`src/rtl/dmac_read_requester.sv`:
```
// rtl/dmac_read_requester.sv - DMA read-address stage: splits a read command into 4 KB-safe AXI4 INCR bursts
module dmac_read_requester #(
    parameter int ADDR_WD         = 32,
    parameter int DATA_WD         = 32,
    parameter int MAX_BURST_LEN   = 16,
    parameter int MAX_OUTSTANDING = 4,
    parameter int LEN_WD          = 16
) (
    input  logic               clk,
    input  logic               rst,
    input  logic               cmd_valid,
    output logic               cmd_ready,
    input  logic [ADDR_WD-1:0] cmd_addr,
    input  logic [LEN_WD-1:0]  cmd_len,
    output logic               busy,
    output logic               done,
    input  logic               rd_resp_valid,
    output logic               m_axi_arvalid,
    input  logic               m_axi_arready,
    output logic [ADDR_WD-1:0] m_axi_araddr,
    output logic [7:0]         m_axi_arlen,
    output logic [2:0]         m_axi_arsize,
    output logic [1:0]         m_axi_arburst
);

    localparam int STRB_WD    = DATA_WD / 8;
    localparam int SIZE_SHIFT = $clog2(STRB_WD);
    localparam int OUT_WD     = $clog2(MAX_OUTSTANDING + 1);
    // 13 bits hold 4096; one extra bit keeps the min() comparisons unsigned-safe
    localparam int CW         = ((LEN_WD > 13) ? LEN_WD : 13) + 1;

    typedef enum logic [1:0] {IDLE, CALC, ISSUE, DRAIN} state_t;

    state_t             state;
    logic [ADDR_WD-1:0] addr;
    logic [LEN_WD-1:0]  remaining;
    logic [OUT_WD-1:0]  outstanding;
    logic [CW-1:0]      burst_q;
    logic [CW-1:0]      page_beats;
    logic [CW-1:0]      burst_calc;
    logic               ar_hs;
    logic               resp_dec;

    assign m_axi_arsize  = 3'(SIZE_SHIFT);
    assign m_axi_arburst = 2'b01;
    assign cmd_ready     = (state == IDLE);
    assign busy          = (state != IDLE);
    assign done          = (state == DRAIN) && (outstanding == '0);
    assign ar_hs         = m_axi_arvalid && m_axi_arready;
    assign resp_dec      = rd_resp_valid && (outstanding != '0);

    // Burst length: the smallest of remaining beats, the burst cap and beats left in this 4 KB page
    always_comb begin
        page_beats = (CW'(4096) - CW'(addr[11:0])) >> SIZE_SHIFT;
        burst_calc = CW'(remaining);
        if (CW'(MAX_BURST_LEN) < burst_calc) begin
            burst_calc = CW'(MAX_BURST_LEN);
        end
        if (page_beats < burst_calc) begin
            burst_calc = page_beats;
        end
    end

    always_ff @(posedge clk or posedge rst) begin
        if (rst) begin
            outstanding <= '0;
        end else begin
            case ({ar_hs, resp_dec})
                2'b10:   outstanding <= outstanding + OUT_WD'(1);
                2'b01:   outstanding <= outstanding - OUT_WD'(1);
                default: outstanding <= outstanding;
            endcase
        end
    end

    always_ff @(posedge clk or posedge rst) begin
        if (rst) begin
            state         <= IDLE;
            addr          <= '0;
            remaining     <= '0;
            burst_q       <= '0;
            m_axi_arvalid <= 1'b0;
            m_axi_araddr  <= '0;
            m_axi_arlen   <= '0;
        end else begin
            case (state)
                IDLE: begin
                    if (cmd_valid) begin
                        addr      <= cmd_addr & ~ADDR_WD'(STRB_WD - 1);
                        remaining <= cmd_len;
                        state     <= (cmd_len == '0) ? DRAIN : CALC;
                    end
                end
                CALC: begin
                    if (outstanding != OUT_WD'(MAX_OUTSTANDING)) begin
                        m_axi_araddr  <= addr;
                        m_axi_arlen   <= 8'(burst_calc - CW'(1));
                        burst_q       <= burst_calc;
                        m_axi_arvalid <= 1'b1;
                        state         <= ISSUE;
                    end
                end
                ISSUE: begin
                    if (m_axi_arready) begin
                        m_axi_arvalid <= 1'b0;
                        addr          <= addr + (ADDR_WD'(burst_q) << SIZE_SHIFT);
                        remaining     <= remaining - LEN_WD'(burst_q);
                        state         <= (remaining == LEN_WD'(burst_q)) ? DRAIN : CALC;
                    end
                end
                DRAIN: begin
                    if (outstanding == '0) begin
                        state <= IDLE;
                    end
                end
                default: state <= IDLE;
            endcase
        end
    end

    // A completion with nothing outstanding means the handler and this stage disagree
    assert property (@(posedge clk) disable iff (rst) !(rd_resp_valid && (outstanding == '0)))
        else $error("rd_resp_valid with no burst outstanding");

endmodule

```
`config.mk`:
```
export PLATFORM = asap7
export DESIGN_NAME = dmac_read_requester
export DESIGN_NICKNAME = d
export VERILOG_FILES = /design/src/rtl/dmac_read_requester.sv
export SDC_FILE = /design/constraint.sdc
export NUM_CORES = 1
export LEC_CHECK = 0
export ABC_CLOCK_PERIOD_IN_PS = 820
export BUFFER_PORTS_ARGS = -buffer_cell BUFx2_ASAP7_75t_R
export CAP_MARGIN = 40
export CORE_MARGIN = 1.2
export CORE_UTILIZATION = 35
export CORNER = TC
export DETAILED_ROUTE_END_ITERATION = 8
export GPL_TIMING_DRIVEN = 1
export SETUP_SLACK_MARGIN = 20.0
export SLEW_MARGIN = 15
export SYNTH_ARGS = -nofsm -noshare
export SYNTH_HDL_FRONTEND = slang
export SYNTH_SLANG_ARGS = --single-unit
```
`constraint.sdc`:
```
# times in ps, capacitances in fF
create_clock -name clk -period 820 [get_ports clk]
set_clock_uncertainty 15 [all_clocks]
set_input_delay 82 -clock clk [delete_from_list [all_inputs] [get_ports clk]]
set_output_delay 82 -clock clk [all_outputs]
set_load 2 [all_outputs]
```
==> impl_metrics.csv, run 1 <==
group,metric,value,unit
finish,final_cell_area,102,um2
setup_path,worstPathRequired,856,ps
setup_path,crit_top_cell,"MAJx2",
setup_path,path_cells,"INVx1 > FAx1 > MAJx2 > MAJx2 > OA21x2 > OR5x1 > OR3x1 > OR4x1 > OAI21x1 > AO21x2",
sta,max_clock_freq,2040,MHz
clocking,clock_latency,68,ps
clocking,cts-resized-gates,0,
grt,overflow,0,
setup_path,slowest_delay,93,ps
setup_path,slowest_stage,"DFFASRHQNx1",
drt,drc,0,
min_path,hp-class,"input pin to async pin",
clocking,hold_buffers,0,
drt,wl_m4,146,um
yosys,synth_top_cell_area_share,39.0,%
finish,fill_cells,1312,
sta,tightest_slew,248,ps
clocking,postCtsSetupBuffers,0,
grt,grt_use_total,6.81,%
sta,setup-tns-final,0,ps
yosys,postSynthCellCount,680,
setup_path,worst-setup-path-type,"register to register",
status,outcome,"finished clean",
yosys,yosysSeqAreaShare,39.0,%
sta,finalCriticalPeriod,490,ps
grt,first_global_vias,5846,
clocking,cts_tree,"built",
setup_path,endpoint_kind,"register",
yosys,synth_top_cell_by_area,"DFFASRHQNx1",
yosys,syn_avg_cell_area,0.132,um2
job,drv_cap,0,
grt,grt_start_max_net_pins,57,
drt,firstDrtPassIters,4,
yosys,synth_area_leaders,"DFFASRHQNx1 39%, OA21x2 6.7%, AO21x1 6.1%",
clocking,clk_pin_slew,29,ps
drt,ant_nets,0,
drt,avgRoutedWirePerCell,2.03,um
placement,io_buffers,92,
sta,setup_viol,0,
drt,via_per_inst,6.96,
setup_path,start_kind,"register",
power_and_ir_drop,irDropWorstVdd,2.20,mV
grt,grt_first_pass_wirelength,3.00,mm
yosys,ys_seq_elements,92,
drt,routed_wl,1.92,mm
yosys,ys_warn_count,1,
power_and_ir_drop,p_per_area,8940,mW/mm2
setup_path,crit_path_max_fanout,8,
clocking,cts_max_path_buffers,2,
clocking,htreeDepth,3,
finish,final_common_cell,"TIEHIx1",
placement,dpl.hpwl,1.39,mm
sta,final_hold_viol_count,0,
sta,relSlewSlack,22.6,%
drt,vias,6585,
sta,rsz0062_at_grt,"false",
placement,gp_congestion,0.556,
finish,layout_common_cells,"94 x TIEHIx1, 93 x BUFx2, 92 x DFFASRHQNx1",
floorplanning,die_y,18.4,um
setup_path,critPathArrivalTime,526,ps
clocking,cts_root_buf,"BUFx4",
floorplanning,start_util,35.9,%
floorplanning,rows,58,
clocking,clock-sinks,92,
placement,placed_area,100,um2
floorplanning,die-area,338,um2
drt,drtIter0Drc,118,
finish,nets,883,
yosys,synth-async-reset-ratio,100,%
finish,layout-drive-gt1-share,30.4,%
sta,finalCritPeriodShare,59.8,%
floorplanning,ios,102,
clocking,cts-buffers-inserted,9,
yosys,synth_area,89.5,um2
finish,diodes,0,
finish,syn2layout_area_growth,13.7,%
yosys,yosysUniqueCellTypes,40,
power_and_ir_drop,p_leak,66.8,nW
drt,wl_m2,787,um
yosys,synthFlopType,"DFFASRHQNx1",
sta,finalMaxSlewViolations,0,
floorplanning,die_w,18.4,um
floorplanning,core-area,249,um2
drt,wl_m3,912,um
cell families (layout without fill, tap and decap cells):
group           count (synthesis)  after routing  share of synthesized area, %
compound gates                215            215                          26.0
xor+xnor                       15             15                          2.69
fa+ha+maj                      13             13                          2.31
buf+inv                       144            197                          9.27
flops                          92             92                          39.0
other cells                     2             99                        0.0977
simple gates                  199            199                          20.6
worst max-delay path: cells and delay by family (launching register included):
kind | cells | cell delay, ps
AND/OR/NAND/NOR | 3 | 154
AO/OA/AOI/OAI | 3 | 73
flip-flops | 1 | 93
adder cells (fa/ha/maj) | 3 | 99
buffers and inverters | 1 | 36
state kept, by name, summed over array words and instances, names as in the netlist:
signal and count:
state 2, m_axi_arlen 5, outstanding 3, addr 30, burst_q 5, m_axi_araddr 30
m_axi_arvalid 1, remaining 16
Yosys cell counts (all sizes together), types with 5 or more instances:
cell and n:
OA211 15, FA 5, NAND2 56, AO21 63, OAI22 9, BUF 61
MAJ 8, INV 83, NOR2 23, AND4 10, XNOR2 9, OR2 12
AND2 21, AND3 23, OAI21 15, OR3 31, XOR2 6, AOI22 7
AOI21 18, OA21 59, NAND3 5, DFFASRHQN 92, OR4 12, OR5 5
AO32 20
path summary, 6_finish.rpt:
check / from / to / cells past startpoint / slack (ps)
worst max-delay path: addr[3]$_DFFE_PP0P_ / addr[22]$_DFFE_PP0P_ / 10 / 330
worst min-delay path: rst / m_axi_araddr[3]$_DFFE_PP0P_ / 2 / 8
worst max register to register: addr[3]$_DFFE_PP0P_ / addr[22]$_DFFE_PP0P_ / 10 / 330
worst min register to register: addr[16]$_DFFE_PP0P_ / addr[16]$_DFFE_PP0P_ / 1 / 47
max in group asynchronous: rst / addr[18]$_DFFE_PP0P_ / 5 / 635
min in group clk: cmd_addr[5] / addr[5]$_DFFE_PP0P_ / 3 / 17
per-layer routing:
metal,GRT usage [%],up-vias,part of all wire [%]
M2,16.6,3692,41
M3,13.0,320,48
M4,1.37,70,7.6
M7,0,-,0
M6,0,0,0
M1,-,2503,-
M5,2.37,0,3.8
stage by stage:
stage | worst slack [ps] | power (mW) | util [%] | hold slack (ps) | std cells
4_1_cts | 330 | 0.916 | 40.8 | 7.49 | 946
6_report | 330 | 0.910 | 40.8 | 7.53 | 946
3_3_place_gp | 335 | 0.838 | 39.9 | 48.1 | 928
3_5_place_dp | 333 | 0.841 | 40.1 | 48.6 | 930
2_1_floorplan | 380 | 0.778 | - | 44.3 | 777
5_1_grt | 311 | 0.951 | 40.8 | 4.43 | 946
area by class of cell:
type	count	area (um2)	share of cell area, %
clock buffer	11	1.17	1.15
clock inverter	5	0.437	0.430
inverter	83	3.66	3.60
multi-input combinational	442	46.2	45.5
sequential	92	34.9	34.3
tap	116	3.38	3.32
tie	99	4.33	4.26
timing repair buffer	98	7.64	7.51
where the power goes:
group / internal, mW / switching (mW)
logic: 0.253 / 0.264
clock network: 0.0283 / 0.0480
registers: 0.231 / 0.0861
total: 0.511 / 0.398
Power figures use the tool's default switching activity.
==> run 2, diff against run 1 <==
--- a/config.mk
+++ b/config.mk
@@ -5,7 +5,7 @@
 export SDC_FILE = /design/constraint.sdc
 export NUM_CORES = 1
 export LEC_CHECK = 0
-export ABC_CLOCK_PERIOD_IN_PS = 820
+export ABC_CLOCK_PERIOD_IN_PS = 430
 export BUFFER_PORTS_ARGS = -buffer_cell BUFx2_ASAP7_75t_R
 export CAP_MARGIN = 40
 export CORE_MARGIN = 1.2
==> constraint.sdc (replaced) <==
# times in ps, capacitances in fF
create_clock -name clk -period 430 [get_ports clk]
set_clock_uncertainty 15 [all_clocks]
set_input_delay 43 -clock clk [delete_from_list [all_inputs] [get_ports clk]]
set_output_delay 43 -clock clk [all_outputs]
set_load 2 [all_outputs]
==> impl_metrics.csv, run 2 (same netlist as run 1, synthesis figures left out) <==
group,metric,value,unit
setup_path,slowest_delay,75,ps
drt,wl_m4,150,um
clocking,cts_root_buf,"BUFx4",
sta,relSlewSlack,55.4,%
finish,reg_top3,"addr (30), m_axi_araddr (30), remaining (16)",
setup_path,start_kind,"register",
floorplanning,die-area,338,um2
drt,via_per_inst,6.73,
clocking,htreeDepth,3,
power_and_ir_drop,irDropWorstVdd,5.58,mV
finish,final_util,45.1,%
setup_path,slowest_stage,"DFFASRHQNx1",
drt,wl_m3,1.02,mm
drt,vias,7169,
sta,finalCriticalPeriod,426,ps
drt,ant_nets,0,
setup_path,endpoint_kind,"register",
clocking,clock-sinks,92,
drt,routed.top_layer,"M5",
clocking,cts-buffers-inserted,9,
finish,nets,1002,
clocking,clock_latency,70,ps
clocking,cts_max_path_buffers,2,
sta,hold_slack,3.92,ps
power_and_ir_drop,p_leak,80.3,nW
finish,layout-drive-gt1-share,39.4,%
power_and_ir_drop,p_per_area,16600,mW/mm2
setup_path,crit_path_max_fanout,5,
setup_path,worstPathRequired,468,ps
setup_path,path_cells,"NOR2x1 > FAx1 > MAJx2 > MAJx2 > OA21x2 > OR3x1 > OR4x1 > OR3x1 > OAI22x1 > AO22x2",
min_path,hp-class,"input pin to register",
sta,setup-tns-final,0,ps
sta,final_hold_viol_count,0,
placement,gp_congestion,0.543,
clocking,clk_pin_slew,32,ps
drt,drc,0,
grt,grt_use_total,7.35,%
status,outcome,"finished clean",
finish,syn2layout_area_growth,25.7,%
grt,first_global_vias,6441,
sta,tightest_slew,143,ps
floorplanning,rows,58,
floorplanning,core-area,249,um2
clocking,cts_tree,"built",
floorplanning,die_w,18.4,um
setup_path,cp_top_family,"simple AND/OR/NAND/NOR gates",
sta,rsz0062_at_grt,"true",
sta,worst_slack,4.27,ps
placement,dp_slack,5.23,ps
floorplanning,ios,102,
placement,dpl.hpwl,1.50,mm
sta,max_clock_freq,2350,MHz
setup_path,worst-setup-path-type,"register to register",
drt,wl_m2,819,um
finish,layout_common_cells,"152 x BUFx2, 94 x TIEHIx1, 92 x DFFASRHQNx1",
floorplanning,die_y,18.4,um
drt,avgRoutedWirePerCell,1.93,um
grt,overflow,0,
grt,grt_start_max_net_pins,49,
setup_path,critPathArrivalTime,464,ps
finish,final_common_cell,"BUFx2",
setup_path,path_buf_inv,0,
sta,finalCritPeriodShare,99.0,%
drt,firstDrtPassIters,4,
grt,grt_first_pass_wirelength,3.25,mm
power_and_ir_drop,finalPower,1.87,mW
placement,io_buffers,92,
sta,finalMaxSlewViolations,0,
drt,drtIter0Drc,185,
drt,routed_wl,2.05,mm
finish,diodes,0,
floorplanning,start_util,35.9,%
sta,setup_viol,0,
job,drv_cap,0,
==> run 2: worst paths after layout <==
| check | start | end | slack [ps] | cells past startpoint |
|---|---|---|---|---|
| setup / recovery | burst_q[0]$_DFFE_PP0P_ | addr[31]$_DFFE_PP0P_ | 4 | 10 |
| hold / removal | cmd_addr[10] | addr[10]$_DFFE_PP0P_ | 4 | 3 |
| setup reg to reg | burst_q[0]$_DFFE_PP0P_ | addr[31]$_DFFE_PP0P_ | 4 | 10 |
| hold reg to reg | addr[16]$_DFFE_PP0P_ | addr[16]$_DFFE_PP0P_ | 46 | 1 |
| max in group asynchronous | rst | remaining[4]$_DFFE_PP0P_ | 334 | 6 |
| min in group asynchronous | rst | m_axi_araddr[3]$_DFFE_PP0P_ | 12 | 5 |
==> run 2: power by group <==
part / internal (mW) / switching [mW] / total, mW
clock network: 0.0502 / 0.107 / 0.157
registers: 0.439 / 0.108 / 0.547
logic: 0.572 / 0.592 / 1.16
total: 1.06 / 0.807 / 1.87
==> run 2: stage by stage <==
| step | cell area (um2) | std cells |
|---|---|---|
| 2_1_floorplan | 93.9 | 777 |
| 3_3_place_gp | 104 | 971 |
| 3_5_place_dp | 104 | 973 |
| 4_1_cts | 111 | 1051 |
| 5_1_grt | 112 | 1065 |
| 6_report | 112 | 1065 |
==> run 2: final cells by class <==
type	instances	area [um2]
Tie cell	99	4.33
Multi-Input combinational cell	442	46.3
Clock buffer	9	0.919
Fill cell	1379	137
Sequential cell	92	34.9
Timing Repair Buffer	217	17.6
Tap cell	116	3.38
Clock inverter	7	1.41
Inverter	83	3.69
==> run 2: worst reg2reg max path: cells and delay by family (launching register included) <==
family / cells / stage delay (ps)
AO/OA/AOI/OAI: 3 / 73
AND/OR/NAND/NOR: 4 / 151
adder cells (fa/ha/maj): 3 / 96
flip-flops: 1 / 75
==> run 2: timing repair <==
action,CTS,global route
pin swaps,8,16
resized for setup,0,3
cloned,0,0
hold endpoints to repair,58,4
setup buffers,5,11
hold buffers,57,3
setup endpoints to repair,12,18
==> run 2: routing by layer <==
metal  global-route usage [%]  vias up
M1                          -     2741
M2                       17.7     3991
M3                       14.6      367
M4                       1.53       70
M5                       2.08        0
M6                          0        0
M7                          0        -
==> run 3, diff against run 2 <==
--- a/config.mk
+++ b/config.mk
@@ -5,7 +5,7 @@
 export SDC_FILE = /design/constraint.sdc
 export NUM_CORES = 1
 export LEC_CHECK = 0
-export ABC_CLOCK_PERIOD_IN_PS = 430
+export ABC_CLOCK_PERIOD_IN_PS = 418
 export BUFFER_PORTS_ARGS = -buffer_cell BUFx2_ASAP7_75t_R
 export CAP_MARGIN = 40
 export CORE_MARGIN = 1.2
==> constraint.sdc (replaced) <==
# times in ps, capacitances in fF
create_clock -name clk -period 418 [get_ports clk]
set_clock_uncertainty 15 [all_clocks]
set_input_delay 41.8 -clock clk [delete_from_list [all_inputs] [get_ports clk]]
set_output_delay 41.8 -clock clk [all_outputs]
set_load 2 [all_outputs]
==> impl_metrics.csv, run 3 (same netlist as run 1, synthesis figures left out) <==
group,metric,value,unit
job,drv_cap,0,
drt,vias,6956,
grt,grt_first_pass_wirelength,3.23,mm
sta,finalCriticalPeriod,423,ps
setup_path,ff2ff_path_depth,14,
sta,worst_slack,-4.82,ps
finish,layout-drive-gt1-share,39.5,%
floorplanning,core-area,249,um2
placement,io_buffers,92,
status,violations,"negative setup slack",
min_path,min_from,"cmd_valid",
floorplanning,die_w,18.4,um
clocking,cts-buffers-inserted,9,
finish,diodes,0,
power_and_ir_drop,finalPower,1.92,mW
setup_path,ff2ff_setup_slack,-5,ps
placement,place_inst,982,
floorplanning,rows,58,
sta,rsz0062_at_grt,"true",
setup_path,start_kind,"register",
drt,ant_nets,0,
drt,via_per_inst,6.53,
drt,drc,0,
grt,grt_start_max_net_pins,47,
clocking,htreeDepth,3,
min_path,hold_depth,4,
finish,final_util,44.9,%
sta,setup-tns-final,-5.92,ps
sta,finalCritPeriodShare,101,%
clocking,clk_pin_slew,30,ps
floorplanning,die-area,338,um2
drt,firstDrtPassIters,6,
finish,stdcell_count,1065,
power_and_ir_drop,swShare,42.9,%
sta,setup_viol,2,
finish,final_common_cell,"BUFx2",
setup_path,endpoint_kind,"register",
power_and_ir_drop,p_int,1.09,mW
power_and_ir_drop,p_per_area,17100,mW/mm2
power_and_ir_drop,pwr-share-clk,7.9,%
setup_path,crit_path_max_fanout,3,
setup_path,worst-setup-path-type,"register to register",
clocking,clock-sinks,92,
sta,relSlewSlack,64.2,%
sta,finalMaxSlewViolations,0,
finish,nets,1002,
clocking,cts_max_path_buffers,2,
power_and_ir_drop,irDropWorstVdd,4.72,mV
finish,fill_cells,1354,
floorplanning,ios,102,
sta,tightest_slew,115,ps
clocking,cts_root_buf,"BUFx4",
floorplanning,die_y,18.4,um
min_path,hp-class,"input pin to register",
placement,dp_slack,-7.44,ps
power_and_ir_drop,p_leak,79.4,nW
min_path,holdPathEnd,"state[0]$_DFFE_PP0P_",
sta,final_hold_viol_count,0,
finish,reg_top3,"addr (30), m_axi_araddr (30), remaining (16)",
grt,first_global_vias,6369,
finish,layout_common_cells,"150 x BUFx2, 94 x TIEHIx1, 92 x DFFASRHQNx1",
power_and_ir_drop,seqPwrFrac,29.2,%
drt,drtIter0Drc,128,
finish,multi_input_comb_area,46.4,um2
finish,seq_area,34.9,um2
status,outcome,"finished, violations left",
power_and_ir_drop,comb_power_share,62.9,%
drt,avgRoutedWirePerCell,1.88,um
drt,routed_wl,2.00,mm
setup_path,critPathArrivalTime,458,ps
power_and_ir_drop,switchingPower,822,uW
floorplanning,start_util,35.9,%
setup_path,worstPathRequired,453,ps
sta,hold_slack,3.48,ps
placement,gp_congestion,0.545,
grt,overflow,0,
grt,grt_use_total,7.23,%
sta,max_clock_freq,2370,MHz
placement,dpl.hpwl,1.48,mm
placement,placed_area,105,um2
clocking,cts_tree,"built",
finish,final_cell_area,112,um2
finish,syn2layout_area_growth,25.2,%
setup_path,r2r_end,"remaining[14]$_DFFE_PP0P_",
clocking,clock_latency,70,ps
setup_path,r2r_start,"burst_q[0]$_DFFE_PP0P_",
-- run 3: cell types whose count changed in the layout (fill, tap and decap cells not counted), sizes merged --
cell / delta
CKINVDC: -1
INV: +1
-- run 3: worst max-delay path by stage --
stage | startpoint | endpoint | slack [ps] | cells past startpoint
3_5_place_dp | burst_q[0]$_DFFE_PP0P_ | remaining[14]$_DFFE_PP0P_ | -7 | 14
4_1_cts | burst_q[0]$_DFFE_PP0P_ | remaining[14]$_DFFE_PP0P_ | -7 | 14
5_1_grt | burst_q[0]$_DFFE_PP0P_ | remaining[14]$_DFFE_PP0P_ | -21 | 14
2_1_floorplan | burst_q[0]$_DFFE_PP0P_ | remaining[14]$_DFFE_PP0P_ | -15 | 14
3_3_place_gp | burst_q[0]$_DFFE_PP0P_ | remaining[14]$_DFFE_PP0P_ | -4 | 14
6_report | burst_q[0]$_DFFE_PP0P_ | remaining[14]$_DFFE_PP0P_ | -5 | 14
-- run 3: what timing repair did --
item	in CTS	in global routing
endpoints found under the hold margin	66	4
resized for setup	1	3
hold buffers	54	4
setup buffers	6	3
gates cloned	0	0
pin swaps	14	12
endpoints found under the setup margin	17	22
-- run 3: layout make-up --
| class | instances | area share [%] |
|---|---|---|
| multi-input combinational | 442 | 41.4 |
| sequential | 92 | 31.1 |
| timing repair buffer | 217 | 15.5 |
| tie | 99 | 3.87 |
| inverter | 83 | 3.29 |
| tap | 116 | 3.02 |
| clock inverter | 7 | 1.00 |
| clock buffer | 9 | 0.820 |
-- run 3: metal layers --
layer  wire (um)  share of wire (%)  up-vias  track usage [%]
M1             -                  -     2741                -
M2           828                 41     3836             17.4
M3           965                 48      312             14.3
M4           138                6.9       67             1.19
M5            70                3.5        0             2.38
M6             0                  0        0                0
M7             0                  0        -                0
-- run 3: power groups by stage --
stage / logic, mW / registers, mW / clock network [mW]
after floorplan: 0.973 / 0.557 / 0
after global placement: 1.18 / 0.569 / 0
after detailed placement: 1.18 / 0.570 / 0
after CTS: 1.20 / 0.561 / 0.156
after global routing: 1.27 / 0.570 / 0.164
final: 1.21 / 0.560 / 0.152
-- run 3: worst max-delay path, cell delays in order (launching register included) --
cell,delay [ps]
DFFASRHQNx1,73
INVx1,19
AND2x2,25
FAx1,17
INVx1,17
FAx1,23
INVx1,21
FAx1,26
MAJx2,39
NOR2x2,11
AND3x1,29
AND3x1,29
AND3x1,25
AO21x1,16
AO21x1,19
